## config.mk

```make
export PLATFORM = ihp-sg13g2
export DESIGN_NAME = store_buffer
export DESIGN_NICKNAME = d
export VERILOG_FILES = /design/src/rtl/store_buffer.sv
export SDC_FILE = /design/constraint.sdc
export NUM_CORES = 1
export LEC_CHECK = 0
export BUFFER_PORTS_ARGS = -buffer_cell sg13g2_buf_2
export CORE_MARGIN = 35
export CORE_UTILIZATION = 30
export CTS_CLUSTER_DIAMETER = 120
export DETAILED_ROUTE_END_ITERATION = 7
export SYNTH_ARGS = -nofsm -noshare
export SYNTH_HDL_FRONTEND = slang
export SYNTH_SLANG_ARGS = --single-unit
```

## constraint.sdc

```tcl
create_clock -name clk -period 3.6 [get_ports clk]
set_clock_uncertainty 0.2 [all_clocks]
set_input_delay 0.18 -clock clk [delete_from_list [all_inputs] [get_ports clk]]
set_output_delay 0.18 -clock clk [all_outputs]
set_load 0.05 [all_outputs]
```

## src/rtl/store_buffer.sv

```systemverilog
// store_buffer: posted-store FIFO between MEM and data_memory.
// Optional load forwarding from queued stores: define STORE_FWD_EN.
module store_buffer #(
    parameter int DEPTH = 4
) (
    input  logic        clk,
    input  logic        rst,
    input  logic        req_valid,
    input  logic        req_read,
    input  logic        req_write,
    input  logic [31:0] req_addr,
    input  logic [31:0] req_wdata,
    input  logic [2:0]  req_size,
    output logic        req_ready,
    output logic [31:0] dm_addr,
    output logic [31:0] dm_write_data,
    output logic        dm_mem_read,
    output logic        dm_mem_write,
    output logic [2:0]  dm_size,
    input  logic [31:0] dm_read_data,
    output logic        resp_valid,
    output logic [31:0] resp_data,
    output logic        empty
);

    localparam int PW = (DEPTH > 1) ? $clog2(DEPTH) : 1;
    localparam int CW = PW + 1;

    logic [5:0]    e_addr [DEPTH];
    logic [31:0]   e_data [DEPTH];
    logic [2:0]    e_size [DEPTH];
    logic [PW-1:0] head;
    logic [PW-1:0] tail;
    logic [CW-1:0] count;

    logic is_load;
    logic is_store;
    logic full;
    logic hit;
    logic load_acc;
    logic load_mem;
    logic store_acc;
    logic push;
    logic drain;

`ifdef STORE_FWD_EN
    logic [31:0] hit_data;
    logic [2:0]  hit_size;
    logic [31:0] fwd_data;
    logic        fwd_sel;

    // Rebuild the word image a queued store leaves in memory, then
    // apply the load's own extension to it.
    function automatic logic [31:0] fwd_value(
        input logic [31:0] d,
        input logic [2:0]  ssize,
        input logic [2:0]  lsize
    );
        logic [31:0] img;
        unique case (ssize)
            3'b001:  img = {24'b0, d[7:0]};
            3'b010:  img = {16'b0, d[15:0]};
            default: img = d;
        endcase
        unique case (lsize)
            3'b001:  fwd_value = {{24{img[7]}}, img[7:0]};
            3'b010:  fwd_value = {{16{img[15]}}, img[15:0]};
            3'b101:  fwd_value = {24'b0, img[7:0]};
            3'b110:  fwd_value = {16'b0, img[15:0]};
            default: fwd_value = img;
        endcase
    endfunction
`endif

    assign is_load  = req_valid & req_read & ~rst;
    assign is_store = req_valid & req_write & ~req_read & ~rst;
    assign full     = (count == CW'(DEPTH));

    // Scan pending entries oldest to youngest; the last match is the youngest.
    always_comb begin
        hit = 1'b0;
`ifdef STORE_FWD_EN
        hit_data = '0;
        hit_size = '0;
`endif
        for (int i = 0; i < DEPTH; i++) begin
            if (CW'(i) < count &&
                e_addr[head + PW'(i)] == req_addr[5:0]) begin
                hit = 1'b1;
`ifdef STORE_FWD_EN
                hit_data = e_data[head + PW'(i)];
                hit_size = e_size[head + PW'(i)];
`endif
            end
        end
    end

`ifdef STORE_FWD_EN
    assign load_acc = is_load;
`else
    assign load_acc = is_load & ~hit;
`endif
    assign load_mem  = is_load & ~hit;
    assign store_acc = is_store & ~full;
    assign push      = store_acc & (req_size inside {3'b001, 3'b010, 3'b011});
    assign drain     = ~load_mem & (count != '0);
    assign req_ready = load_acc | store_acc;
    assign empty     = (count == '0);

    // Memory port: an issued load wins, otherwise the FIFO head drains.
    always_comb begin
        dm_addr       = '0;
        dm_write_data = '0;
        dm_mem_read   = 1'b0;
        dm_mem_write  = 1'b0;
        dm_size       = '0;
        if (load_mem) begin
            dm_mem_read = 1'b1;
            dm_addr     = req_addr;
            dm_size     = req_size;
        end else if (drain) begin
            dm_mem_write  = 1'b1;
            dm_addr       = {26'b0, e_addr[head]};
            dm_write_data = e_data[head];
            dm_size       = e_size[head];
        end
    end

    // Entry storage; contents are meaningless outside the count window.
    always_ff @(posedge clk) begin
        if (push) begin
            e_addr[tail] <= req_addr[5:0];
            e_data[tail] <= req_wdata;
            e_size[tail] <= req_size;
        end
    end

    // Pointer and occupancy bookkeeping.
    always_ff @(posedge clk or posedge rst) begin
        if (rst) begin
            head  <= '0;
            tail  <= '0;
            count <= '0;
        end else begin
            if (push) begin
                tail <= tail + PW'(1);
            end
            if (drain) begin
                head <= head + PW'(1);
            end
            count <= count + CW'(push) - CW'(drain);
        end
    end

`ifdef STORE_FWD_EN
    // One-cycle load response, with the forwarded word held locally.
    always_ff @(posedge clk or posedge rst) begin
        if (rst) begin
            resp_valid <= 1'b0;
            fwd_sel    <= 1'b0;
            fwd_data   <= '0;
        end else begin
            resp_valid <= load_acc;
            fwd_sel    <= load_acc & ~load_mem;
            if (load_acc & ~load_mem) begin
                fwd_data <= fwd_value(hit_data, hit_size, req_size);
            end
        end
    end

    assign resp_data = fwd_sel ? fwd_data : dm_read_data;
`else
    // One-cycle load response; data comes straight from memory.
    always_ff @(posedge clk or posedge rst) begin
        if (rst) begin
            resp_valid <= 1'b0;
        end else begin
            resp_valid <= load_acc;
        end
    end

    assign resp_data = dm_read_data;
`endif

endmodule
```

==> results.md, run 1 <==
- Pleak: 2.12 uW
- Worst slew pin tran: 590 ps
- Rows: 60
- Clock root cell: buf_8
- Synthesis Warnings: 1
- Number of max-fanout violations in the final report: 1
- Sum Neg Setup Slack: 0 ps
- Worst Hold Launch: req_addr[2]
- Mapped Area: 16100 um2
- Reg2reg start: head[0]
- Starting Density: 30.7%
- Layout Area Growth over Synthesis: 28.0%
- Relative slew slack: 76.5%
- Synth area leaders: dfrbpq_1, mux2_1, mux4_1
- Total GRT Usage: 4.74%
- Most common cell after layout, fill and taps aside: mux2_1
- Power per cell area: 351 nW/um2
- Antenna Nets Post-Route: 0
- Syn Area/Cell: 23.4 um2
- I/O Pins: 208
- Largest net degree at the start of global routing: 17
- #FFs+latches synth: 172
- WP data required: 3220 ps
- Post-synthesis sequential area ratio: 52.5%
- Max FO, Critical Path: 8
- Placed wire-length estimate: 25700 um
- First-pass GRT wire length: 48600 um
- # hold bufs at CTS: 44
- Main synth FF type: dfrbpq_1
- Hold Path End: e_addr[0][2]
- Critical Path Source Type: register
- DR WL/cell: 30.8 um
- Synth cell types: 34
- Flop2flop setup slack: 1180 ps
- # DRC: 0
- Number of fillers in the final layout: 3183
- Max Slew Vio Count: 0
- Fin cells: 1076
- Clock Pin Slew Worst Setup and Hold Paths: 30 ps
- R2R depth: 9
- Core ar.: 52400 um2
- Fin Hold WS: 54.1 ps
- Grt ovf: 0
- H-tree Lvls: 5
- Outcome: complete, but fails checks
- Worst skew pair latency: 370 ps
- Tcrit/Tclk final: 88.1%
- Initial antenna violation count: 0
- Total number of vias: 5876
- TritonCTS clock tree: built
- RSZ-0062 raised after global routing: no
- Die Span X: 301 um
- CTS Buf Count: 49
- Number of global-route vias before repair: 6538
- Hold Path Stages: 3
- Top cell type by total area after synthesis: dfrbpq_1
- Max Fclk: 315 MHz
- Final wirelength: 33100 um
- Clock sink total: 172
- Post-layout nets: 1170
- Syn Inst Count: 685
- DR vias/cell: 5.46
- Number of port buffers: 143
- Placed Instance Area: 18300 um2
- Terminus of the critical flop-to-flop path: head[0]
- Hold Vio Cnt, Final: 0
- Core Util, Final: 39.3%
- Worst setup EP type: output pin
- Initial drt markers: 235
- N_taps: 0
- WP data arrival: 2790 ps
- Violated checks: fanout limit
- # diodes: 0
- Setup-failing EPs final: 0
- Total placed cells including tap cells: 971
- DRT Pass-1 Iters: 4
- DIE HEIGHT: 301 um
- Share of post-route cells with drive strength above 1: 18.8%
- RD Place Congestion: 0.509
- Most frequent cells in the layout: mux2_1, dfrbpq_1, tiehi, buf_2, and2_1
- Post_cts resized: 0
- Max-Cap Viols: 0
- Full die area: 90800 um2
- Post-synth top area share: 52.5%
- Post-CTS setup buffer count: 0
- Longest Clk Path Bufs: 3
- Finished Cell Area: 20600 um2
- WS Path Type: register to output pin
- Worst hold path type: primary input to register
- Worst VDD drop: 0.00357 V
- Period minus WS final: 3170 ps
[cell type report]
type | count | area, um2 | share of cell area, %
clock inverters | 12 | 65.3 | 0.318
clock buffers | 49 | 1500 | 7.32
repair buffers | 249 | 2500 | 12.1
flip-flops and latches | 172 | 8430 | 41.0
multi-input cells | 419 | 6810 | 33.1
inverters | 11 | 67.1 | 0.327
tie cells | 164 | 1190 | 5.79
[state kept, by name (all words and copies together), names as in the netlist]
register,flops
count,3
e_data,128
head,2
e_addr,24
resp_valid,1
e_size,12
tail,2
[cell usage after synthesis, types with 2 or more instances]
library cell    n
a221oi_1        3
a21o_1          2
dfrbpq_1      172
mux2_1        193
nor2b_1        10
buf_2          22
buf_4           2
buf_1          52
a21oi_1         7
o21ai_1        16
inv_1           9
and4_1          2
and2_1         61
a22oi_1         4
xor2_1          4
nor3_1         10
or2_1           2
nand4_1         2
mux4_1         37
nor2_1         11
nand3_1         3
nand2_1        18
xnor2_1        26
buf_8           6
nand2b_1        2
[how the worst max path moves through the flow]
stage / to / startpoint / slack, ps / depth (start not counted)
after global placement: dm_write_data[28] / head[0] / 850 / 11
final: dm_write_data[26] / head[0] / 430 / 11
after detailed placement: dm_write_data[26] / head[0] / 740 / 11
after CTS: dm_write_data[26] / head[0] / 340 / 11
after floorplan: dm_write_data[22] / head[0] / 1550 / 11
after global routing: dm_write_data[26] / head[0] / 110 / 11
[where the power goes]
group          switching [uW]  internal (uW)
registers                 157           3150
clock network             642           1330
logic                     873           1050
[kinds of logic (layout without fill, tap and decap cells)]
kind of cell,Yosys count,count (layout),synth area share [%]
AO/OA/AOI/OAI,32,32,2.00
other,1,164,0.0452
flip-flops,172,172,52.5
AND/OR/NAND/NOR,127,127,7.09
XOR/XNOR,30,30,2.71
buffers and inverters,93,321,5.07
multiplexers,230,230,30.6
[metal layers]
metal,GRT usage [%],wire length [um]
Metal5,0,0
Metal4,0.0328,222
Metal3,7.68,14400
Metal2,11.6,18500
[metrics by stage]
stage / power (uW) / worst slack, ps
detailed placement: 5250 / 737
global route: 7510 / 109
CTS: 7280 / 345
finish: 7210 / 430
floorplan: 4880 / 1550
global placement: 5240 / 848
[critical path, cell delays in order, from the launching register on]
cell and delay (ps):
dfrbpq_1 280, buf_1 240, mux2_1 240, mux2_1 150, or2_1 120, a221oi_1 150, a22oi_1 180, a21oi_1 430
buf_1 200, buf_1 160, and2_1 120, buf_2 150
No activity file was read; power rests on OpenSTA's default activity.
==> run 2, diff against run 1 <==
--- a/config.mk
+++ b/config.mk
@@ -6,10 +6,12 @@
 export NUM_CORES = 1
 export LEC_CHECK = 0
 export BUFFER_PORTS_ARGS = -buffer_cell sg13g2_buf_2
+export CORE_ASPECT_RATIO = 2
 export CORE_MARGIN = 35
 export CORE_UTILIZATION = 30
 export CTS_CLUSTER_DIAMETER = 120
 export DETAILED_ROUTE_END_ITERATION = 7
+export SLEW_MARGIN = 20
 export SYNTH_ARGS = -nofsm -noshare
 export SYNTH_HDL_FRONTEND = slang
 export SYNTH_SLANG_ARGS = --single-unit
==> run 2 against run 1 <==
- combinational power about the same
- the run still ends with fanout limit unresolved
- sequential cell count unchanged
- count of clock-buffer cells in the layout unchanged
- worst hold slack better by 1.9 ps
- total power up 11%
==> results.md, run 2 (same netlist as run 1, synthesis figures left out) <==
- Number of global-route vias before repair: 6498 (-0.61%)
- Final wirelength: 35300 um (+6.7%)
- Max Slew Vio Count: 0 (unchanged)
- Starting Density: 30.6% (-0.042 points)
- Initial antenna violation count: 0 (unchanged)
- Longest Clk Path Bufs: 3 (unchanged)
- Hold Path Stages: 4 (+1)
- Worst path depth: 11 (unchanged)
- Antenna Nets Post-Route: 0 (unchanged)
- Violated checks: fanout limit
- Most common cell after layout, fill and taps aside: mux2_1
- Bufs and invs on worst path: 4 (unchanged)
- Crit path max-delay cell type: dfrbpq_1
- Grt ovf: 0 (unchanged)
- Outcome: complete, but fails checks
- Worst setup EP type: output pin
- Post-layout nets: 1167 (-0.26%)
- Critical Path Source Type: register
- Total GRT Usage: 5.03% (+0.29 points)
- Clk pwr share: 34.2% (+6.8 points)
- Place WS: 910 ps (+174 ps)
- Total placed cells including tap cells: 972 (+0.10%)
- CTS Buf Count: 49 (unchanged)
- # hold bufs at CTS: 40 (-9.1%)
- Total number of vias: 6037 (+2.7%)
- Tcrit/Tclk final: 83.3% (-4.7 points)
- RD Place Congestion: 0.506 (-0.65%)
- Seq pwr share: 41.5% (-4.4 points)
- Crit path max-delay family: buffers and inverters
- Power per cell area: 378 nW/um2 (+7.7%)
- Clock Pin Slew Worst Setup and Hold Paths: 20 ps (about the same)
- # diodes: 0 (unchanged)
- Crit-path max cell delay: 270 ps (-160 ps)
- DIE HEIGHT: 397 um (+32%)
- Internal power: 6190 uW (+12%)
- Hold Vio Cnt, Final: 0 (unchanged)
- Clock sink total: 172 (unchanged)
- Metal2 wire length: 20500 um (+10%)
- Final WS setup: 600 ps (+171 ps)
- Setup-failing EPs final: 0 (unchanged)
- Sum Neg Setup Slack: 0 ps (unchanged)
- Number of port buffers: 143 (unchanged)
- Max reg flops: 128 (unchanged)
- First-pass GRT wire length: 51300 um (+5.6%)
- Worst VDD drop: 0.00282 V (-21%)
- Worst slew pin tran: 808 ps (+217 ps)
- Relative slew slack: 67.8% (-8.7 points)
- WP data required: 3220 ps (about the same)
- Placed wire-length estimate: 27400 um (+6.3%)
- Most flop-heavy register: e_data
- Initial drt markers: 312 (+33%)
- Switching part of the total power: 22.7% (-0.51 points)
- Period minus WS final: 3000 ps (-171 ps)
- H-tree Lvls: 5 (unchanged)
- Top Usage Layer GRT: Metal2
- Fin cells: 1073 (-0.28%)
- Post_cts resized: 0 (unchanged)
- Post-CTS setup buffer count: 0 (unchanged)
- RSZ-0062 raised after global routing: no
- Worst skew pair latency: 290 ps (-80 ps)
- TritonCTS clock tree: built
- Max-Cap Viols: 0 (unchanged)
- Clock root cell: buf_16
- Largest net degree at the start of global routing: 17 (unchanged)
- WS Path Type: register to output pin
- Max Fclk: 333 MHz (+5.7%)
- Worst hold path type: primary input to register
- Die Span X: 234 um (-22%)
- GR Metal4 Demand/Resource: 0.0637% (+0.031 points)
- Logic pwr share: 24.3% (-2.4 points)
- DR vias/cell: 5.63 (+3.0%)
- Full die area: 92800 um2 (+2.2%)
- Rows: 85 (+42%)
- Switch Pwr: 1820 uW (+8.6%)
- I/O Pins: 208 (unchanged)
- WP data arrival: 2620 ps (-170 ps)
- Metal3 routed wirelength: 13800 um (-4.0%)
- Core ar.: 52400 um2 (+0.14%)
- Most frequent cells in the layout: mux2_1, dfrbpq_1, tiehi, buf_2, and2_1
- DRT Pass-1 Iters: 4 (unchanged)
- R2R depth: 8 (-1)
- Routed wl Metal4: 1070 um (+380%)
- Pleak: 2.12 uW (-0.37%)
- Max FO, Critical Path: 8 (unchanged)
- Share of post-route cells with drive strength above 1: 19.0% (+0.24 points)
- GRT Metal2 Usage: 13.5% (+1.9 points)
- # DRC: 0 (unchanged)
- DR WL/cell: 32.9 um (+7.0%)
- Flop2flop setup slack: 1090 ps (-90 ps)
- Number of max-fanout violations in the final report: 1 (unchanged)
- Worst-path cell chain: buf_1 > mux2_1 > mux2_1 > xnor2_1 > nor3_1 > a221oi_1 > a21oi_1 > buf_2 > buf_1 > and2_1 > buf_2
- N_taps: 0 (unchanged)
- Largest regs: e_data (128), e_addr (24), e_size (12)
- Metal3 usage: 7.12% (-0.55 points)
- Layout Area Growth over Synthesis: 32.1%
[run 2: metal layers]
layer   vias up  share of wire (%)
Metal1     3177                  -
Metal2     2762                 58
Metal3       98                 39
Metal4        0                3.0
Metal5        -                  0
[run 2: final timing paths]
kind | startpoint | end
setup reg to reg | count[0] | e_data[0][3]
hold reg to reg | e_size[2][2] | e_size[2][2]
setup / recovery | head[0] | dm_write_data[22]
max in group asynchronous | rst | head[0]
hold / removal | req_write | tail[0]
min in group asynchronous | rst | count[2]
[run 2: metrics by stage]
step	area [um2]	utilization [%]	power (uW)	hold slack (ps)
after global routing	21200	40.4	8300	19.7
final	21200	40.4	8010	55.9
after detailed placement	18300	34.8	5280	67.7
after CTS	21200	40.4	8080	6.97
after floorplan	17200	-	4880	54.1
after global placement	18300	34.8	5270	68.4
[run 2: worst register-to-register path, stage delays in order (launching register included)]
cell      delay, ps
dfrbpq_1        240
nor2_1           80
nand2_1          50
nand4_1         230
or3_1           230
nor3_1          630
buf_4           340
buf_1           200
mux2_1          200
[run 2: power by group through the flow]
stage | Clock (uW) | Combinational, uW | Sequential, uW
after global placement | 0 | 1940 | 3330
after CTS | 2770 | 1980 | 3320
after global routing | 2860 | 2090 | 3350
after floorplan | 0 | 1610 | 3270
final | 2740 | 1950 | 3320
after detailed placement | 0 | 1940 | 3340
[run 2: area by class of cell]
| cell class | count | area [um2] |
|---|---|---|
| inverters | 11 | 67.1 |
| repair buffers | 246 | 2430 |
| clock inverters | 12 | 65.3 |
| multi-input cells | 419 | 6810 |
| clock buffers | 49 | 2220 |
| flip-flops and latches | 172 | 8430 |
| fillers | 3101 | 31200 |
| tie cells | 164 | 1190 |
==> run 3, diff against run 2 <==
--- a/config.mk
+++ b/config.mk
@@ -5,6 +5,7 @@
 export SDC_FILE = /design/constraint.sdc
 export NUM_CORES = 1
 export LEC_CHECK = 0
+export ABC_AREA = 1
 export BUFFER_PORTS_ARGS = -buffer_cell sg13g2_buf_2
 export CORE_ASPECT_RATIO = 2
 export CORE_MARGIN = 35
==> constraint.sdc (replaced) <==
create_clock -name clk -period 2.5 [get_ports clk]
set_clock_uncertainty 0.2 [all_clocks]
set_input_delay 0.125 -clock clk [delete_from_list [all_inputs] [get_ports clk]]
set_output_delay 0.125 -clock clk [all_outputs]
set_load 0.05 [all_outputs]
==> run 3 against run 2 <==
- the flow still finishes with violations (fanout limit)
- first-iteration DRC count is 52% higher
- sequential share of layout area is 2.6 points lower
- clock power is 44% higher
- critical endpoint is now dm_write_data[6]
- cell count is 46% higher
- register-to-register slack worse by 770 ps
- count of clock-buffer cells in the layout stayed put
- critical path depth is 4 higher
- global-route usage is 0.64 points higher
- routed wire length is 16% higher
- synthesized area is 2.9% higher
==> results.md, run 3 <==
- WS Path Type: register to output pin
- I/O Pins: 208 (unchanged)
- Top Layer Used: Metal4
- Initial drt markers: 475 (+52%)
- Worst Hold Launch: dm_read_data[11]
- Total number of vias: 8677 (+44%)
- Worst skew pair latency: 300 ps (about the same)
- Most frequent cells in the layout: nand2_1, dfrbpq_1, tiehi, a21oi_1, buf_2
- Worst slew pin tran: 340 ps (-467 ps)
- Most frequent CP cell: nand2_2
- Die Span X: 236 um (+1.0%)
- DR WL/cell: 26.1 um (-21%)
- Antenna Nets Post-Route: 0 (unchanged)
- WP data arrival: 2100 ps (-520 ps)
- Largest net degree at the start of global routing: 17 (unchanged)
- # diodes: 0 (unchanged)
- Sum Neg Setup Slack: 0 ps (unchanged)
- Seq pwr share: 39.0% (-2.5 points)
- Synthesis Warnings: 1 (unchanged)
- Power per cell area: 579 nW/um2 (+53%)
- Initial antenna violation count: 0 (unchanged)
- Max reg flops: 128 (unchanged)
- Top cell type by total area after synthesis: dfrbpq_1
- Clock root cell: buf_16
- Post-synth top area share: 51.0% (-1.5 points)
- Max Slew Vio Count: 0 (unchanged)
- Post-layout nets: 1660 (+42%)
- Mapped Area: 16500 um2 (+2.9%)
- Most frequent cell after synthesis: nand2_1
- Full die area: 94800 um2 (+2.2%)
- Switch Pwr: 3960 uW (+120%)
- Crit-path max cell delay: 240 ps (-30 ps)
- Relative slew slack: 86.4% (+19 points)
- Crit path max-delay cell type: buf_4
- Place WS: 34.2 ps (-876 ps)
- #FFs+latches synth: 172 (unchanged)
- Synth cell types: 29 (-15%)
- Final wirelength: 40900 um (+16%)
- DIE HEIGHT: 402 um (+1.2%)
- Final WS setup: 79.6 ps (-521 ps)
- Fin Hold WS: 50.0 ps (-5.89 ps)
- Critical Path Start: head[0]
- Max FO, Critical Path: 8 (unchanged)
- First-pass GRT wire length: 60400 um (+18%)
- Logic pwr share: 30.9% (+6.6 points)
- Core ar.: 54500 um2 (+3.9%)
- # DRC: 0 (unchanged)
- Main synth FF type: dfrbpq_1
- N_taps: 0 (unchanged)
- DR vias/cell: 5.54 (-1.5%)
- Outcome: complete, but fails checks
- Grt ovf: 0 (unchanged)
- Syn Area/Cell: 14.6 um2 (-38%)
- Syn Inst Count: 1135 (+66%)
- Worst hold path type: primary input to output pin
- Reg2reg start: head[0]
- Commonest cells post-synth: nand2_1, dfrbpq_1, a21oi_1
- Longest Clk Path Bufs: 3 (unchanged)
- TritonCTS clock tree: built
- Switching part of the total power: 30.1% (+7.4 points)
- Max Fclk: 413 MHz
- Worst-path cell chain: buf_8 > buf_16 > buf_8 > o21ai_1 > nand2_2 > nand2_2 > xnor2_1 > nand3_1 > nor2_2 > nor2_2 > nand2_2 > nand2_2 > buf_8 > a221oi_1 > buf_4
- Most flop-heavy register: e_data
- Number of port buffers: 143 (unchanged)
- Largest regs: e_data (128), e_addr (24), e_size (12)
- Total GRT Usage: 5.67% (+0.64 points)
- RD Place Congestion: 0.576 (+14%)
- Metal2 wire length: 22500 um (+10%)
- Number of fillers in the final layout: 3430 (+11%)
- Clk pwr share: 30.1% (-4.1 points)
- Clock sink total: 172 (unchanged)
- Max-Cap Viols: 0 (unchanged)
- Clock Pin Slew Worst Setup and Hold Paths: 20 ps (about the same)
- Post-synthesis sequential area ratio: 51.0% (-1.5 points)
- Synth area leaders: dfrbpq_1, nand2_1, a21oi_1
- Share of post-route cells with drive strength above 1: 18.8% (-0.24 points)
- Worst setup EP type: output pin
- Tcrit/Tclk final: 96.8%
- Worst VDD drop: 0.00840 V (+200%)
- WP data required: 2170 ps (-1050 ps)
- Starting Density: 30.3% (-0.28 points)
- Violated checks: fanout limit
- Pleak: 2.12 uW (+0.32%)
- Metal3 routed wirelength: 17100 um (+24%)
- Rows: 87 (+2.4%)
- Placed wire-length estimate: 32300 um (+18%)
- H-tree Lvls: 5 (unchanged)
- DRT Pass-1 Iters: 5 (+1)
- Critical Path Source Type: register
- Setup-failing EPs final: 0 (unchanged)
- Layout Area Growth over Synthesis: 37.2%
- Most common cell after layout, fill and taps aside: nand2_1
- Period minus WS final: 2420 ps
- CTS Buf Count: 49 (unchanged)
- RSZ-0062 raised after global routing: yes
- Internal power: 9180 uW (+48%)
- Hold Vio Cnt, Final: 0 (unchanged)
- Number of max-fanout violations in the final report: 1 (unchanged)
- Routed wl Metal4: 1310 um (+22%)
- Number of global-route vias before repair: 8562 (+32%)
## run 3: cell types whose count changed in the layout (fill, tap and decap cells not counted), sizes merged, moves of 29 or more
cell,delta
nand2,+267
mux2,-193
a21oi,+149
o21ai,+94
nor2,+93
buf,+77
and2,-60
inv,+54
nand3,+38
mux4,-37
a221oi,+29
## run 3: cells by family after synthesis
| family | count (synthesis) | synth area share [%] |
|---|---|---|
| compound gates | 299 | 17.5 |
| xor+xnor | 14 | 1.23 |
| other cells | 1 | 0.0439 |
| simple gates | 469 | 21.9 |
| buf+inv | 180 | 8.32 |
| flops | 172 | 51.0 |
## run 3: area by class of cell
type	instances	area (um2)	area share, %
inverters	65	377	1.66
clock buffers	49	2220	9.80
multi-input cells	782	6870	30.3
repair buffers	322	3520	15.5
clock inverters	12	65.3	0.288
tie cells	164	1190	5.25
flip-flops and latches	172	8430	37.2
## run 3: metrics by stage
| stage | instances | utilization, % | total power, uW | instance area, um2 |
|---|---|---|---|---|
| 2_1_floorplan | 1298 | - | 7700 | 17700 |
| 3_3_place_gp | 1459 | 35.0 | 8670 | 19000 |
| 3_5_place_dp | 1459 | 35.0 | 8720 | 19000 |
| 4_1_cts | 1561 | 40.6 | 12800 | 22100 |
| 5_1_grt | 1566 | 41.6 | 13800 | 22700 |
| 6_report | 1566 | 41.6 | 13100 | 22700 |
## run 3: critical path: cells and delay by family (launching register included)
kind                   cells  cell delay, ps
AO/OA/AOI/OAI              2             370
XOR/XNOR                   1             100
buffers and inverters      5             620
flip-flops                 1             230
AND/OR/NAND/NOR            7             480
## run 3: worst paths after layout
kind | end | slack (ps) | cells past startpoint
max in group asynchronous | tail[1] | 1940 | 3
worst min-delay path | resp_data[11] | 50 | 0
worst min register to register | e_size[3][2] | 80 | 2
worst max register to register | count[2] | 320 | 19
worst max-delay path | dm_write_data[6] | 80 | 15
min in group asynchronous | count[1] | 130 | 3
## run 3: routing by layer
layer / vias to the layer above / GRT usage [%]
Metal2: 3954 / 14.9
Metal5: - / 0
Metal4: 0 / 0.128
Metal1: 4529 / -
Metal3: 194 / 8.30
## run 3: timing repair
| action | CTS | global route |
|---|---|---|
| hold buffers | 39 | 0 |
| setup endpoints to repair | 69 | 67 |
| hold endpoints to repair | 155 | 0 |
| resized for setup | 33 | 96 |
| pin swaps | 3 | 31 |
| gates cloned | 0 | 0 |
| setup buffers | 2 | 5 |
## run 3: power groups by stage
stage,combinational [uW],sequential (uW),clock [uW]
floorplan,2670,5030,0
global placement,3540,5120,0
detailed placement,3570,5140,0
CTS,3730,5130,3990
global route,4460,5190,4130
finish,4060,5130,3950
